==> src/rtl/fft_pkg.sv <==
// -----------------------------------------------------------------------------
// fft_pkg -- shared definitions for the radix-2 FFT sequencing controller.
//
// Contents:
//   fft_state_e : controller states (LOAD, COMPUTE, DRAIN)
//   bitrev      : reverse the low nbits bits of a value
//   agu_a       : butterfly upper address for (stage s, butterfly i)
//   agu_b       : butterfly lower address, agu_a + 2^s
//   agu_tw      : twiddle ROM address for (stage s, butterfly i)
//
// The functions work on 32-bit unsigned values so they can serve any
// point count; callers cast the result to their own address width.
// -----------------------------------------------------------------------------
package fft_pkg;

    typedef enum logic [1:0] {
        ST_LOAD    = 2'd0,
        ST_COMPUTE = 2'd1,
        ST_DRAIN   = 2'd2
    } fft_state_e;

    function automatic int unsigned bitrev(input int unsigned v, input int unsigned nbits);
        int unsigned r;
        r = 0;
        for (int unsigned b = 0; b < nbits; b++) begin
            r = r | (((v >> b) & 32'd1) << (nbits - 1 - b));
        end
        return r;
    endfunction

    // Insert a zero at bit position s of i: the low s bits stay in place,
    // the remaining bits move up by one.
    function automatic int unsigned agu_a(input int unsigned s, input int unsigned i);
        return ((i >> s) << (s + 1)) | (i & ((32'd1 << s) - 1));
    endfunction

    function automatic int unsigned agu_b(input int unsigned s, input int unsigned i);
        return agu_a(s, i) + (32'd1 << s);
    endfunction

    function automatic int unsigned agu_tw(input int unsigned s, input int unsigned i,
                                           input int unsigned n2);
        return (i & ((32'd1 << s) - 1)) << (n2 - 1 - s);
    endfunction

endpackage

==> src/rtl/fft_agu.sv <==
// -----------------------------------------------------------------------------
// fft_agu -- combinational address generator for one butterfly.
//
// Ports:
//   i_stage   in  SW     current stage s (0 .. N_2-1)
//   i_idx     in  N_2-1  butterfly index i within the stage (0 .. N/2-1)
//   o_adr_a   out N_2    upper butterfly address A
//   o_adr_b   out N_2    lower butterfly address B = A + 2^s
//   o_twiddle out N_2-1  twiddle ROM address
// -----------------------------------------------------------------------------
module fft_agu
    import fft_pkg::*;
#(
    parameter  int N_2 = 5,
    localparam int SW  = $clog2(N_2)
) (
    input  logic [SW-1:0]  i_stage,
    input  logic [N_2-2:0] i_idx,
    output logic [N_2-1:0] o_adr_a,
    output logic [N_2-1:0] o_adr_b,
    output logic [N_2-2:0] o_twiddle
);

    always_comb begin
        o_adr_a   = N_2'(agu_a(32'(i_stage), 32'(i_idx)));
        o_adr_b   = N_2'(agu_b(32'(i_stage), 32'(i_idx)));
        o_twiddle = (N_2-1)'(agu_tw(32'(i_stage), 32'(i_idx), N_2));
    end

endmodule

==> src/rtl/fft_seq_ctrl.sv <==
// -----------------------------------------------------------------------------
// fft_seq_ctrl -- sequencing controller for an in-place, ping-pong radix-2
// DIT FFT built around two dual-port RAMs (combinational read, registered
// write) and an external butterfly datapath.
//
// Ports:
//   clk, reset            clock; asynchronous active-low reset
//   clear                 synchronous abort back to LOAD
//   in_valid / in_ready   input sample handshake (samples go to RAM0)
//   out_valid / out_ready output sample handshake; out_last marks index N-1
//   rd0a, rd1a            RAM port-a read data, used for output streaming
//   out_data              result sample from whichever RAM the last stage wrote
//   load                  selects input data as the RAM0 write data
//   rdsel                 butterfly reads RAM1 when 1, RAM0 when 0
//   we0, we1              RAM write enables
//   adr0a/adr0b/adr1a/adr1b RAM port addresses
//   twiddleadr            twiddle ROM address
//   busy                  high in COMPUTE and DRAIN
//   done                  one-cycle pulse on the final output handshake
//
// Flow: LOAD writes samples in bit-reversed order into RAM0, COMPUTE runs
// N_2 stages of N/2 butterflies (one per cycle) alternating RAM0->RAM1 on
// even stages and RAM1->RAM0 on odd stages, DRAIN streams the result RAM in
// natural order.
// -----------------------------------------------------------------------------
module fft_seq_ctrl
    import fft_pkg::*;
#(
    parameter int width = 16,
    parameter int N_2   = 5
) (
    input  logic               clk,
    input  logic               reset,
    input  logic               clear,
    input  logic               in_valid,
    output logic               in_ready,
    output logic               out_valid,
    input  logic               out_ready,
    output logic               out_last,
    input  logic [2*width-1:0] rd0a,
    input  logic [2*width-1:0] rd1a,
    output logic [2*width-1:0] out_data,
    output logic               load,
    output logic               rdsel,
    output logic               we0,
    output logic               we1,
    output logic [N_2-1:0]     adr0a,
    output logic [N_2-1:0]     adr0b,
    output logic [N_2-1:0]     adr1a,
    output logic [N_2-1:0]     adr1b,
    output logic [N_2-2:0]     twiddleadr,
    output logic               busy,
    output logic               done
);

    localparam int            SW     = $clog2(N_2);
    localparam logic [SW-1:0] S_LAST = SW'(N_2 - 1);

    fft_state_e     r_state;
    logic [N_2-1:0] r_k;   // input sample count
    logic [N_2-2:0] r_i;   // butterfly index within the stage
    logic [SW-1:0]  r_s;   // stage
    logic [N_2-1:0] r_j;   // output sample count

    logic [N_2-1:0] w_adr_a;
    logic [N_2-1:0] w_adr_b;
    logic [N_2-2:0] w_tw;
    logic [N_2-1:0] w_k_rev;
    logic           w_live;

    fft_agu #(.N_2(N_2)) u_agu (
        .i_stage   (r_s),
        .i_idx     (r_i),
        .o_adr_a   (w_adr_a),
        .o_adr_b   (w_adr_b),
        .o_twiddle (w_tw)
    );

    assign w_k_rev = N_2'(bitrev(32'(r_k), N_2));

    // Write enables and done are combinational, so they must be gated
    // directly by reset and clear to stay quiet in the cycle those are seen.
    assign w_live = reset && !clear;

    // With an odd number of stages the last (even) stage writes RAM1.
    assign out_data = (N_2 % 2 == 1) ? rd1a : rd0a;

    // NOTE: state and counters use non-blocking assignments so every
    // register samples the pre-edge values of the others.
    always_ff @(posedge clk or negedge reset) begin
        if (!reset) begin
            r_state <= ST_LOAD;
            r_k     <= '0;
            r_i     <= '0;
            r_s     <= '0;
            r_j     <= '0;
        end else if (clear) begin
            r_state <= ST_LOAD;
            r_k     <= '0;
            r_i     <= '0;
            r_s     <= '0;
            r_j     <= '0;
        end else begin
            case (r_state)
                ST_LOAD: begin
                    // in_ready is constant 1 here, so in_valid is the handshake.
                    if (in_valid) begin
                        if (r_k == '1) begin
                            r_k     <= '0;
                            r_state <= ST_COMPUTE;
                        end else begin
                            r_k <= r_k + 1'b1;
                        end
                    end
                end
                ST_COMPUTE: begin
                    if (r_i == '1) begin
                        r_i <= '0;
                        if (r_s == S_LAST) begin
                            r_s     <= '0;
                            r_state <= ST_DRAIN;
                        end else begin
                            r_s <= r_s + 1'b1;
                        end
                    end else begin
                        r_i <= r_i + 1'b1;
                    end
                end
                ST_DRAIN: begin
                    if (out_ready) begin
                        if (r_j == '1) begin
                            r_j     <= '0;
                            r_state <= ST_LOAD;
                        end else begin
                            r_j <= r_j + 1'b1;
                        end
                    end
                end
                default: r_state <= ST_LOAD;
            endcase
        end
    end

    // NOTE: every output gets a default before the case so no path through
    // the block leaves a signal unassigned (which would infer a latch).
    always_comb begin
        in_ready   = 1'b0;
        out_valid  = 1'b0;
        out_last   = 1'b0;
        done       = 1'b0;
        load       = 1'b0;
        rdsel      = 1'b0;
        we0        = 1'b0;
        we1        = 1'b0;
        adr0a      = '0;
        adr0b      = '0;
        adr1a      = '0;
        adr1b      = '0;
        twiddleadr = '0;
        busy       = 1'b0;
        case (r_state)
            ST_LOAD: begin
                in_ready = 1'b1;
                adr0a    = w_k_rev;
                adr0b    = w_k_rev;
                we0      = in_valid && w_live;
                load     = in_valid && w_live;
            end
            ST_COMPUTE: begin
                busy       = 1'b1;
                adr0a      = w_adr_a;
                adr1a      = w_adr_a;
                adr0b      = w_adr_b;
                adr1b      = w_adr_b;
                twiddleadr = w_tw;
                // Even stages read RAM0 and write RAM1; odd stages the reverse.
                rdsel      = r_s[0];
                we0        = r_s[0] && w_live;
                we1        = !r_s[0] && w_live;
            end
            ST_DRAIN: begin
                busy      = 1'b1;
                out_valid = 1'b1;
                adr0a     = r_j;
                adr1a     = r_j;
                out_last  = (r_j == '1);
                done      = (r_j == '1) && out_ready && w_live;
            end
            default: ;
        endcase
    end

endmodule

==> config.mk <==
export PLATFORM = asap7
export DESIGN_NAME = fft_seq_ctrl
export DESIGN_NICKNAME = d
export VERILOG_FILES = /design/src/rtl/fft_pkg.sv /design/src/rtl/fft_agu.sv /design/src/rtl/fft_seq_ctrl.sv
export SDC_FILE = /design/constraint.sdc
export NUM_CORES = 1
export LEC_CHECK = 0
export BUFFER_PORTS_ARGS = -buffer_cell BUFx2_ASAP7_75t_R
export CAP_MARGIN = 5
export CORE_UTILIZATION = 44
export CORNER = WC
export DETAILED_ROUTE_END_ITERATION = 8
export GPL_TIMING_DRIVEN = 0
export PLACE_DENSITY = 0.8
export SLEW_MARGIN = 10
export SYNTH_ARGS = -nofsm -noshare
export SYNTH_HDL_FRONTEND = slang
export SYNTH_HIERARCHICAL = 1
export SYNTH_MINIMUM_KEEP_SIZE = 0
export SYNTH_SLANG_ARGS = --single-unit
==> constraint.sdc <==
# times in ps, capacitances in fF
create_clock -name clk -period 560 [get_ports clk]
set_clock_uncertainty 5 [all_clocks]
set_input_delay 112 -clock clk [delete_from_list [all_inputs] [get_ports clk]]
set_output_delay 112 -clock clk [all_outputs]
set_load 5 [all_outputs]
==> results.txt, run 1 <==
The flow ran to the end, and the final reports show no timing, DRC or antenna violations. Counting cells, the worst reg-to-reg path comes to 6. Broken down by cell family, the worst path's largest delay share belongs to flip-flops.

Relative to the synthesized area, the layout overhead comes to 37.99%. Timing would allow up to 1816 MHz. The total of endpoints with negative setup slack in the final report is 0. The critical path arrival is 434 ps.

The pin slew with the least headroom to its limit is 135.4 ps. In this run the tool buffered the top-level ports with 69 buffer cells. Dividing the synthesized area by the synthesized cell count gives 0.1144 um^2.

The remaining global-route overflow is 0. The number of global-route vias before repair is 2179. STA classifies the critical path endpoint as an output pin.

At the end of routability-driven placement, the weighted congestion stood at 0.5495. The launching element type of the critical path is a flip-flop. The critical path start-end classification is reg -> out.

Clock-pin slew was measured on the worst setup and hold paths at 58 ps. The largest voltage drop on the vdd net came out at 0.5952 mV. In the layout the commonest cells are BUFx2 (111), AND3x1 (22), DFFASRHQNx1 (19), TIEHIx1 (19), OR2x2 (17). The worst path buffer plus inverter count came out at 3. The total via count in the routed design is 2350. The distinct cell type count after synthesis is 32. The number of instances in the synthesized netlist came out at 219. The number of buffers added by the clock tree synthesis step came out at 3. After detailed routing, the number of remaining DRC violations is 0. TritonCTS built the clock tree.

For this run, the detailed router's first-pass iteration total came to 4. The path class of the tightest hold or removal check is in -> async. Clock tree synthesis found a total of 19 sinks. The wire length per cell after detailed routing is 1.660 um.

The area of the die came out at 91.15 um^2. The ratio of final minimum period to clock period came out at 0.9831. CTS built an H-tree with a depth of 1. The worst register-to-register path ends at r_state[1]. The clock network latency to the later pin of the worst-skew pair came out at 72 ps. The initial core utilization came out at 0.4580. The required arrival time at the worst endpoint came out at 443 ps. The count of warnings emitted by yosys came out at 33.

The critical-path cell with the highest stage delay is DFFASRHQNx1. Clock tree synthesis selected as its root buffer the cell BUFx2. The area fraction in and, or, nand and nor cells after synthesis came out at 0.3426.

Of the total synthesized cell area, the portion taken by XOR and XNOR cells is 0.03839. The leakage power is 523.7 nW. The signal on the critical path passes through INVx3, BUFx6f, OR2x2, OA21x2, AO22x2, OR2x2, BUFx6f.

After the first detailed-routing iteration, the DRC count stood at 40. The fraction of post-synthesis cell area in the top cell type by area came out at 0.2874. The number of primary I/O pins came out at 134. The post-synth design cell area is 25.06 um^2. The final-layout fill cell count is 307. The portion of the post-synthesis area used by sequential elements is 0.2874. In this run the critical register-to-register path is launched from r_i[1]. Leaving out fill and tap cells, the most frequent cell in the layout is BUFx2.

Of all cell types, the one taking the most synthesized area is DFFASRHQNx1. Sorting the synthesized cells by area gives the leading types as DFFASRHQNx1 (29%), BUFx2 (11%), AND3x1 (8.0%), AND2x2 (5.9%), OR2x2 (5.9%). The number of failing hold endpoints at the final stage is 0.

The y dimension of the die came out at 9.547 um. The compound-gate portion of the synthesized area was 0.1513. The minimum setup slack among reg-to-reg paths came out at 148 ps.

After the last flow step, the layout net total stands at 392. The combinational family with the most area after synthesis is simple AND/OR/NAND/NOR gates. The first-pass GRT wire length came out at 955 um.

The worst stage delay on the critical path is 109 ps. Setup repair after global routing could not meet its margin everywhere. For this run, the total global-route usage over all layers was measured as 0.08246.

The count of antenna diodes in the layout came out at 0. The highest fanout seen on the critical path is 7. The share of the core filled with cells in the final layout came out at 0.6320.

The worst hold slack across all endpoints is 42.04 ps. In the routed layout, each cell is associated on average with a via count of 6.250. The wire length reported by the detailed router came out at 624 um. The maximum clock insertion buffer count is 2.

Entering global routing, the biggest net connects 21 pins. The fraction of layout instances using a drive strength above 1 came out at 0.5963. The post-synthesis register bit count is 19.

The setup TNS is 0 ps. The floorplan has 27 rows. In this run the tightest slew margin relative to its limit is 0.5768. The placed wire-length estimate is 487.7 um. The width of the chip is 9.547 um. Summing internal, switching and leakage power gives 0.05789 mW. The number of max-capacitance violations reported came out at 0. The number of slew-limit violations in the final report is 0. The final critical delay including setup and external delays is 550.5 ps. The detail route stage leaves a number of antenna-violating nets equal to 0. The cell depth of the worst setup path is 7. Power spread over the standard cell area amounts to 1674 nW/um^2.

The total core area came out at 54.72 um^2. Of the total synthesized cell area, the portion taken by full adders, half adders and majority gates is 0.
## worst register-to-register path: stages (launching register included)
cell,delay [ps]
DFFASRHQNx1,109
BUFx2,47
OR4x1,63
OR4x1,64
NAND2x1,32
AO32x1,45
BUFx3,26
## synth_stat cells
library cell   n
NOR2x1         7
AO21x1         9
AO221x2        1
OA33x2         1
AND2x2        17
OA21x2         4
AND3x1        23
TIEHIx1        1
INVx4          1
OR5x1          5
OR3x1          4
NAND3x2        1
NAND2x1        8
AO221x1        1
DFFASRHQNx1   19
OR4x1          7
OA211x2        1
AO22x2         4
BUFx6f         1
BUFx3          4
OAI21x1        6
AND2x4         1
XNOR2x2        5
AO22x1         1
INVx2          3
AND4x1         2
INVx1         20
OR2x2         17
AOI22x1        1
BUFx2         39
AO32x1         4
XOR2x2         1
## report_power, final
part	total, mW	internal, mW	switching, mW	leakage [nW]
registers	0.0181	0.0176	0.000459	34.6
clock network	0.0206	0.0102	0.0104	7.07
logic	0.0192	0.00739	0.0114	482
total	0.0579	0.0351	0.0222	524
## routing by layer
layer	vias to the layer above	part of all wire	wire length [um]	global-route usage
M7	-	0	0	0
M4	56	0.13	79	0.02710
M6	0	0	0	0
M5	0	0.082	51	0.04990
M2	1199	0.34	214	0.1742
M3	206	0.45	279	0.1549
M1	889	-	-	-
## kinds of logic after synthesis
logic type,after synthesis
buf+inv,68
xor+xnor,6
simple gates,92
other cells,1
flops,19
compound gates,33
## through the flow
step / setup slack [ps] / instance area [um^2] / cells
floorplan: 47.95 / 25.85 / 237
global placement: 20.58 / 32.46 / 360
detailed placement: 18.87 / 32.46 / 360
CTS: 0.9354 / 33.97 / 375
global route: -3.624 / 34.58 / 376
finish: 9.454 / 34.58 / 376
## sequential cells by signal, indices dropped and copies added, names as in the netlist
| signal | count |
|---|---|
| r_s | 3 |
| r_k | 5 |
| r_i | 4 |
| r_state | 2 |
| r_j | 5 |
## repair_timing
action | in CTS | in global routing
hold buffers | 0 | 0
gates cloned | 0 | 0
setup buffers | 11 | 2
endpoints found under the setup margin | 21 | 9
pin swaps | 0 | 3
gates resized for setup | 13 | 23
## how the worst max path moves through the flow
stage | endpoint | start | slack, ps
4_1_cts | adr0a[1] | r_s[2] | 0.9
3_3_place_gp | adr0a[1] | r_s[2] | 21
5_1_grt | adr0b[3] | r_s[2] | -4
2_1_floorplan | adr0b[3] | r_s[2] | 48
3_5_place_dp | adr0a[1] | r_s[2] | 19
6_report | adr0a[0] | r_s[2] | 9
## area by class of cell
type | count | area (um^2) | area share
clock buffer | 4 | 0.4228 | 0.01223
timing repair buffer | 82 | 6.459 | 0.1868
inverter | 24 | 1.283 | 0.03710
tap | 54 | 1.575 | 0.04553
buffer | 43 | 3.339 | 0.09654
multi-input combinational | 131 | 13.47 | 0.3895
tie | 19 | 0.8311 | 0.02403
sequential | 19 | 7.203 | 0.2083
Note: power is estimated with default switching activity, not from simulation.
==> run 2: changes to the inputs <==
- CORE_ASPECT_RATIO: default -> 0.5
- CORE_MARGIN: default -> 1
==> results.txt, run 2 (synthesis gave the netlist of run 1 again) <==
The minimum setup slack among reg-to-reg paths is 142 ps (was 148 ps). The number of global-route vias before repair came out at 2152 (was 2179). The placed cell area is 31.99 um^2 (was 32.46 um^2). The global-route usage over all layers came out at 0.08155 (was 0.08246). The critical path startpoint is r_s[2] (unchanged).

The launching element type of the critical path is a flip-flop (unchanged). The per-cell via count in the routed design came to 6.449 (was 6.250). The cell-internal power came out at 0.03828 mW (was 0.03513 mW).

The fraction of layout instances using a drive strength above 1 is 0.6000 (was 0.5963). The placed wire-length estimate came to 509.6 um (was 487.7 um). The switching share of power is 0.3607 (was 0.3840).

The endpoint of the worst-slack reg-to-reg timing path is r_state[1] (unchanged). The final net count came to 395 (was 392). The leakage power came out at 507.2 nW (was 523.7 nW).

The area of the die is 92.98 um^2 (was 91.15 um^2). The total core area came to 54.57 um^2 (was 54.72 um^2). The maximum number of pins on one net before global-route repair is 21 (unchanged). The count of antenna diodes in the layout came out at 0 (unchanged). The initial core utilization came out at 0.4593 (was 0.4580).

The power density over cell area is 1787 nW/um^2 (was 1674 nW/um^2). Unrepaired setup endpoints after global routing: true (unchanged). The CTS tree is done (unchanged).

The site row count came to 19 (was 27). The iteration-0 DRC count of the detailed router is 95 (was 40). Run status: finished, final reports clean (unchanged). The y dimension of the die came out at 7.337 um (was 9.547 um). The total via count in the routed design was 2341 (was 2350).

Top library cells by usage in the layout, fill and taps aside: BUFx2 (116), AND3x1 (22), DFFASRHQNx1 (19), TIEHIx1 (19) (was BUFx2 (111), AND3x1 (22), DFFASRHQNx1 (19), TIEHIx1 (19), OR2x2 (17)). The wire length per cell after detailed routing is 1.793 um (was 1.660 um). Largest registers in the final layout: r_j x5, r_k x5, r_i x4 (unchanged). The critical path start-end classification is reg -> out (unchanged). The routed wire length on M4 was 121 um (was 79 um).

The number of slew-limit violations in the final report is 0 (unchanged). The detailed-routing wirelength on M2 is 233 um (was 214 um). The required arrival time at the worst endpoint is 443 ps (about the same). The maximum clock insertion buffer count was 2 (unchanged). The critical path arrival is 438 ps (was 434 ps). The cell class contributing the biggest share of worst-path delay was compound AO/OA/AOI/OAI gates (was flip-flops). The number of buffers added by the clock tree synthesis step is 3 (unchanged).

The combinational share of power is 0.315 (was 0.332). The kind of path behind the tightest hold check was in -> async (unchanged). The worst stage delay on the critical path came out at 103 ps (was 109 ps). The number of primary I/O pins is 134 (unchanged). The M3 wire length is 273 um (was 279 um).

The wire length reported by the detailed router came out at 651 um (was 624 um). The total of endpoints with negative setup slack in the final report is 0 (unchanged). The proportion of power drawn by flip-flops and latches is 0.299 (was 0.312). The critical-path cell with the highest stage delay is DFFASRHQNx1 (unchanged). The post-route antenna net violation count is 0 (unchanged).

The fmax is 1803 MHz (was 1816 MHz). The final instance area came out at 33.96 um^2 (was 34.58 um^2). The leading cell type in the layout, fill and taps excluded is BUFx2 (unchanged). The worst reg2reg path depth came out at 6 (unchanged).

The CTS clock-pin slew for the worst setup and hold paths came out at 33 ps (was 58 ps). The final weighted congestion in routability-driven placement is 0.5613 (was 0.5495). The root buffer selected by CTS is BUFx4 (was BUFx2). The total number of clock tree sinks came out at 19 (unchanged).

The first-pass GRT wire length was 1005 um (was 955 um). The power dissipated by switching net loads came out at 0.02189 mW (was 0.02223 mW). The count of unresolved DRC violations after routing is 0 (unchanged). The post-cts hold buffer count came to 0 (unchanged). The final critical delay including setup and external delays is 554.7 ps (was 550.5 ps). The level count of the clock H-tree came out at 1 (unchanged). The remaining global-route overflow came out at 0 (unchanged). The tightest slew margin relative to the limit is 0.5735 (was 0.5768). The kind of capture point of the worst setup path is an output pin (unchanged).

The worst path buffer plus inverter count was 3 (unchanged). Critical-path cell list: INVx3, AO21x1, AO32x1, BUFx3, AO22x2, OR2x2, BUFx6f (was INVx3, BUFx6f, OR2x2, OA21x2, AO22x2, OR2x2, BUFx6f). The cell depth of the worst setup path came to 7 (unchanged). The number of input and output port buffers inserted came out at 69 (unchanged). The highest fanout seen on the critical path is 7 (unchanged). The area added between synthesis and finish is 35.49% (was 37.99%). The number of iterations in the first detailed-routing pass is 4 (unchanged).

The startpoint of the worst register-to-register path is r_i[3] (was r_i[1]). The clock network power share came to 0.385 (was 0.356). The pin slew with the least headroom to its limit was 136.5 ps (was 135.4 ps).

The largest voltage drop on the vdd net came to 1.095 mV (was 0.5952 mV). The number of failing hold endpoints at the final stage came to 0 (unchanged). The ratio of final minimum period to clock period came out at 0.9905 (was 0.9831). The clock network latency to the later pin of the worst-skew pair was 74 ps (was 72 ps). The width of the chip came to 12.67 um (was 9.547 um).

The capture point of the critical path was adr0a[2] (was adr0a[0]). The number of max-capacitance violations reported is 0 (unchanged). The worst hold slack across all endpoints came out at 46.62 ps (was 42.04 ps).
-- run 2: final cells by class --
cell class	count	area, um^2
buffer	44	3.368
clock buffer	4	0.5103
fill	275	20.62
inverter	24	1.268
multi-input combinational	131	13.41
sequential	19	7.203
tap	38	1.108
tie	19	0.8311
timing repair buffer	84	6.255
-- run 2: per-layer routing --
metal | track usage | part of all wire
M7 | 0 | 0
M6 | 0 | 0
M5 | 0.01883 | 0.034
M4 | 0.04570 | 0.19
M3 | 0.1534 | 0.42
M2 | 0.1810 | 0.36
-- run 2: timing repair --
action | in CTS | in global routing
resized for setup | 10 | 10
setup buffers | 5 | 10
setup endpoints to repair | 20 | 7
pin swaps | 0 | 1
-- run 2: power groups by stage --
stage	registers, mW	clock network, mW	logic (mW)
CTS	0.0181	0.0236	0.0190
floorplan	0.0186	0	0.0133
detailed placement	0.0187	0	0.0190
global route	0.0182	0.0243	0.0198
global placement	0.0187	0	0.0188
finish	0.0182	0.0234	0.0191
-- run 2: how the worst min path moves through the flow --
stage,to,cells past startpoint,start
after CTS,r_s[2],1,reset
after global routing,r_s[0],1,reset
after floorplan,r_i[0],0,reset
after detailed placement,r_s[2],1,r_s[2]
final,r_s[1],1,reset
after global placement,r_s[2],1,r_s[2]
-- run 2: per-stage QoR --
step,cells,utilization,total power [mW],setup slack (ps),TNS [ps]
floorplan,237,-,0.03187,47.95,0
global placement,344,0.5862,0.03747,20.98,0
detailed placement,344,0.5862,0.03764,18.00,0
CTS,353,0.6057,0.06075,0.001915,0
global route,363,0.6222,0.06230,-8.599,-14.60
finish,363,0.6222,0.06068,5.304,0
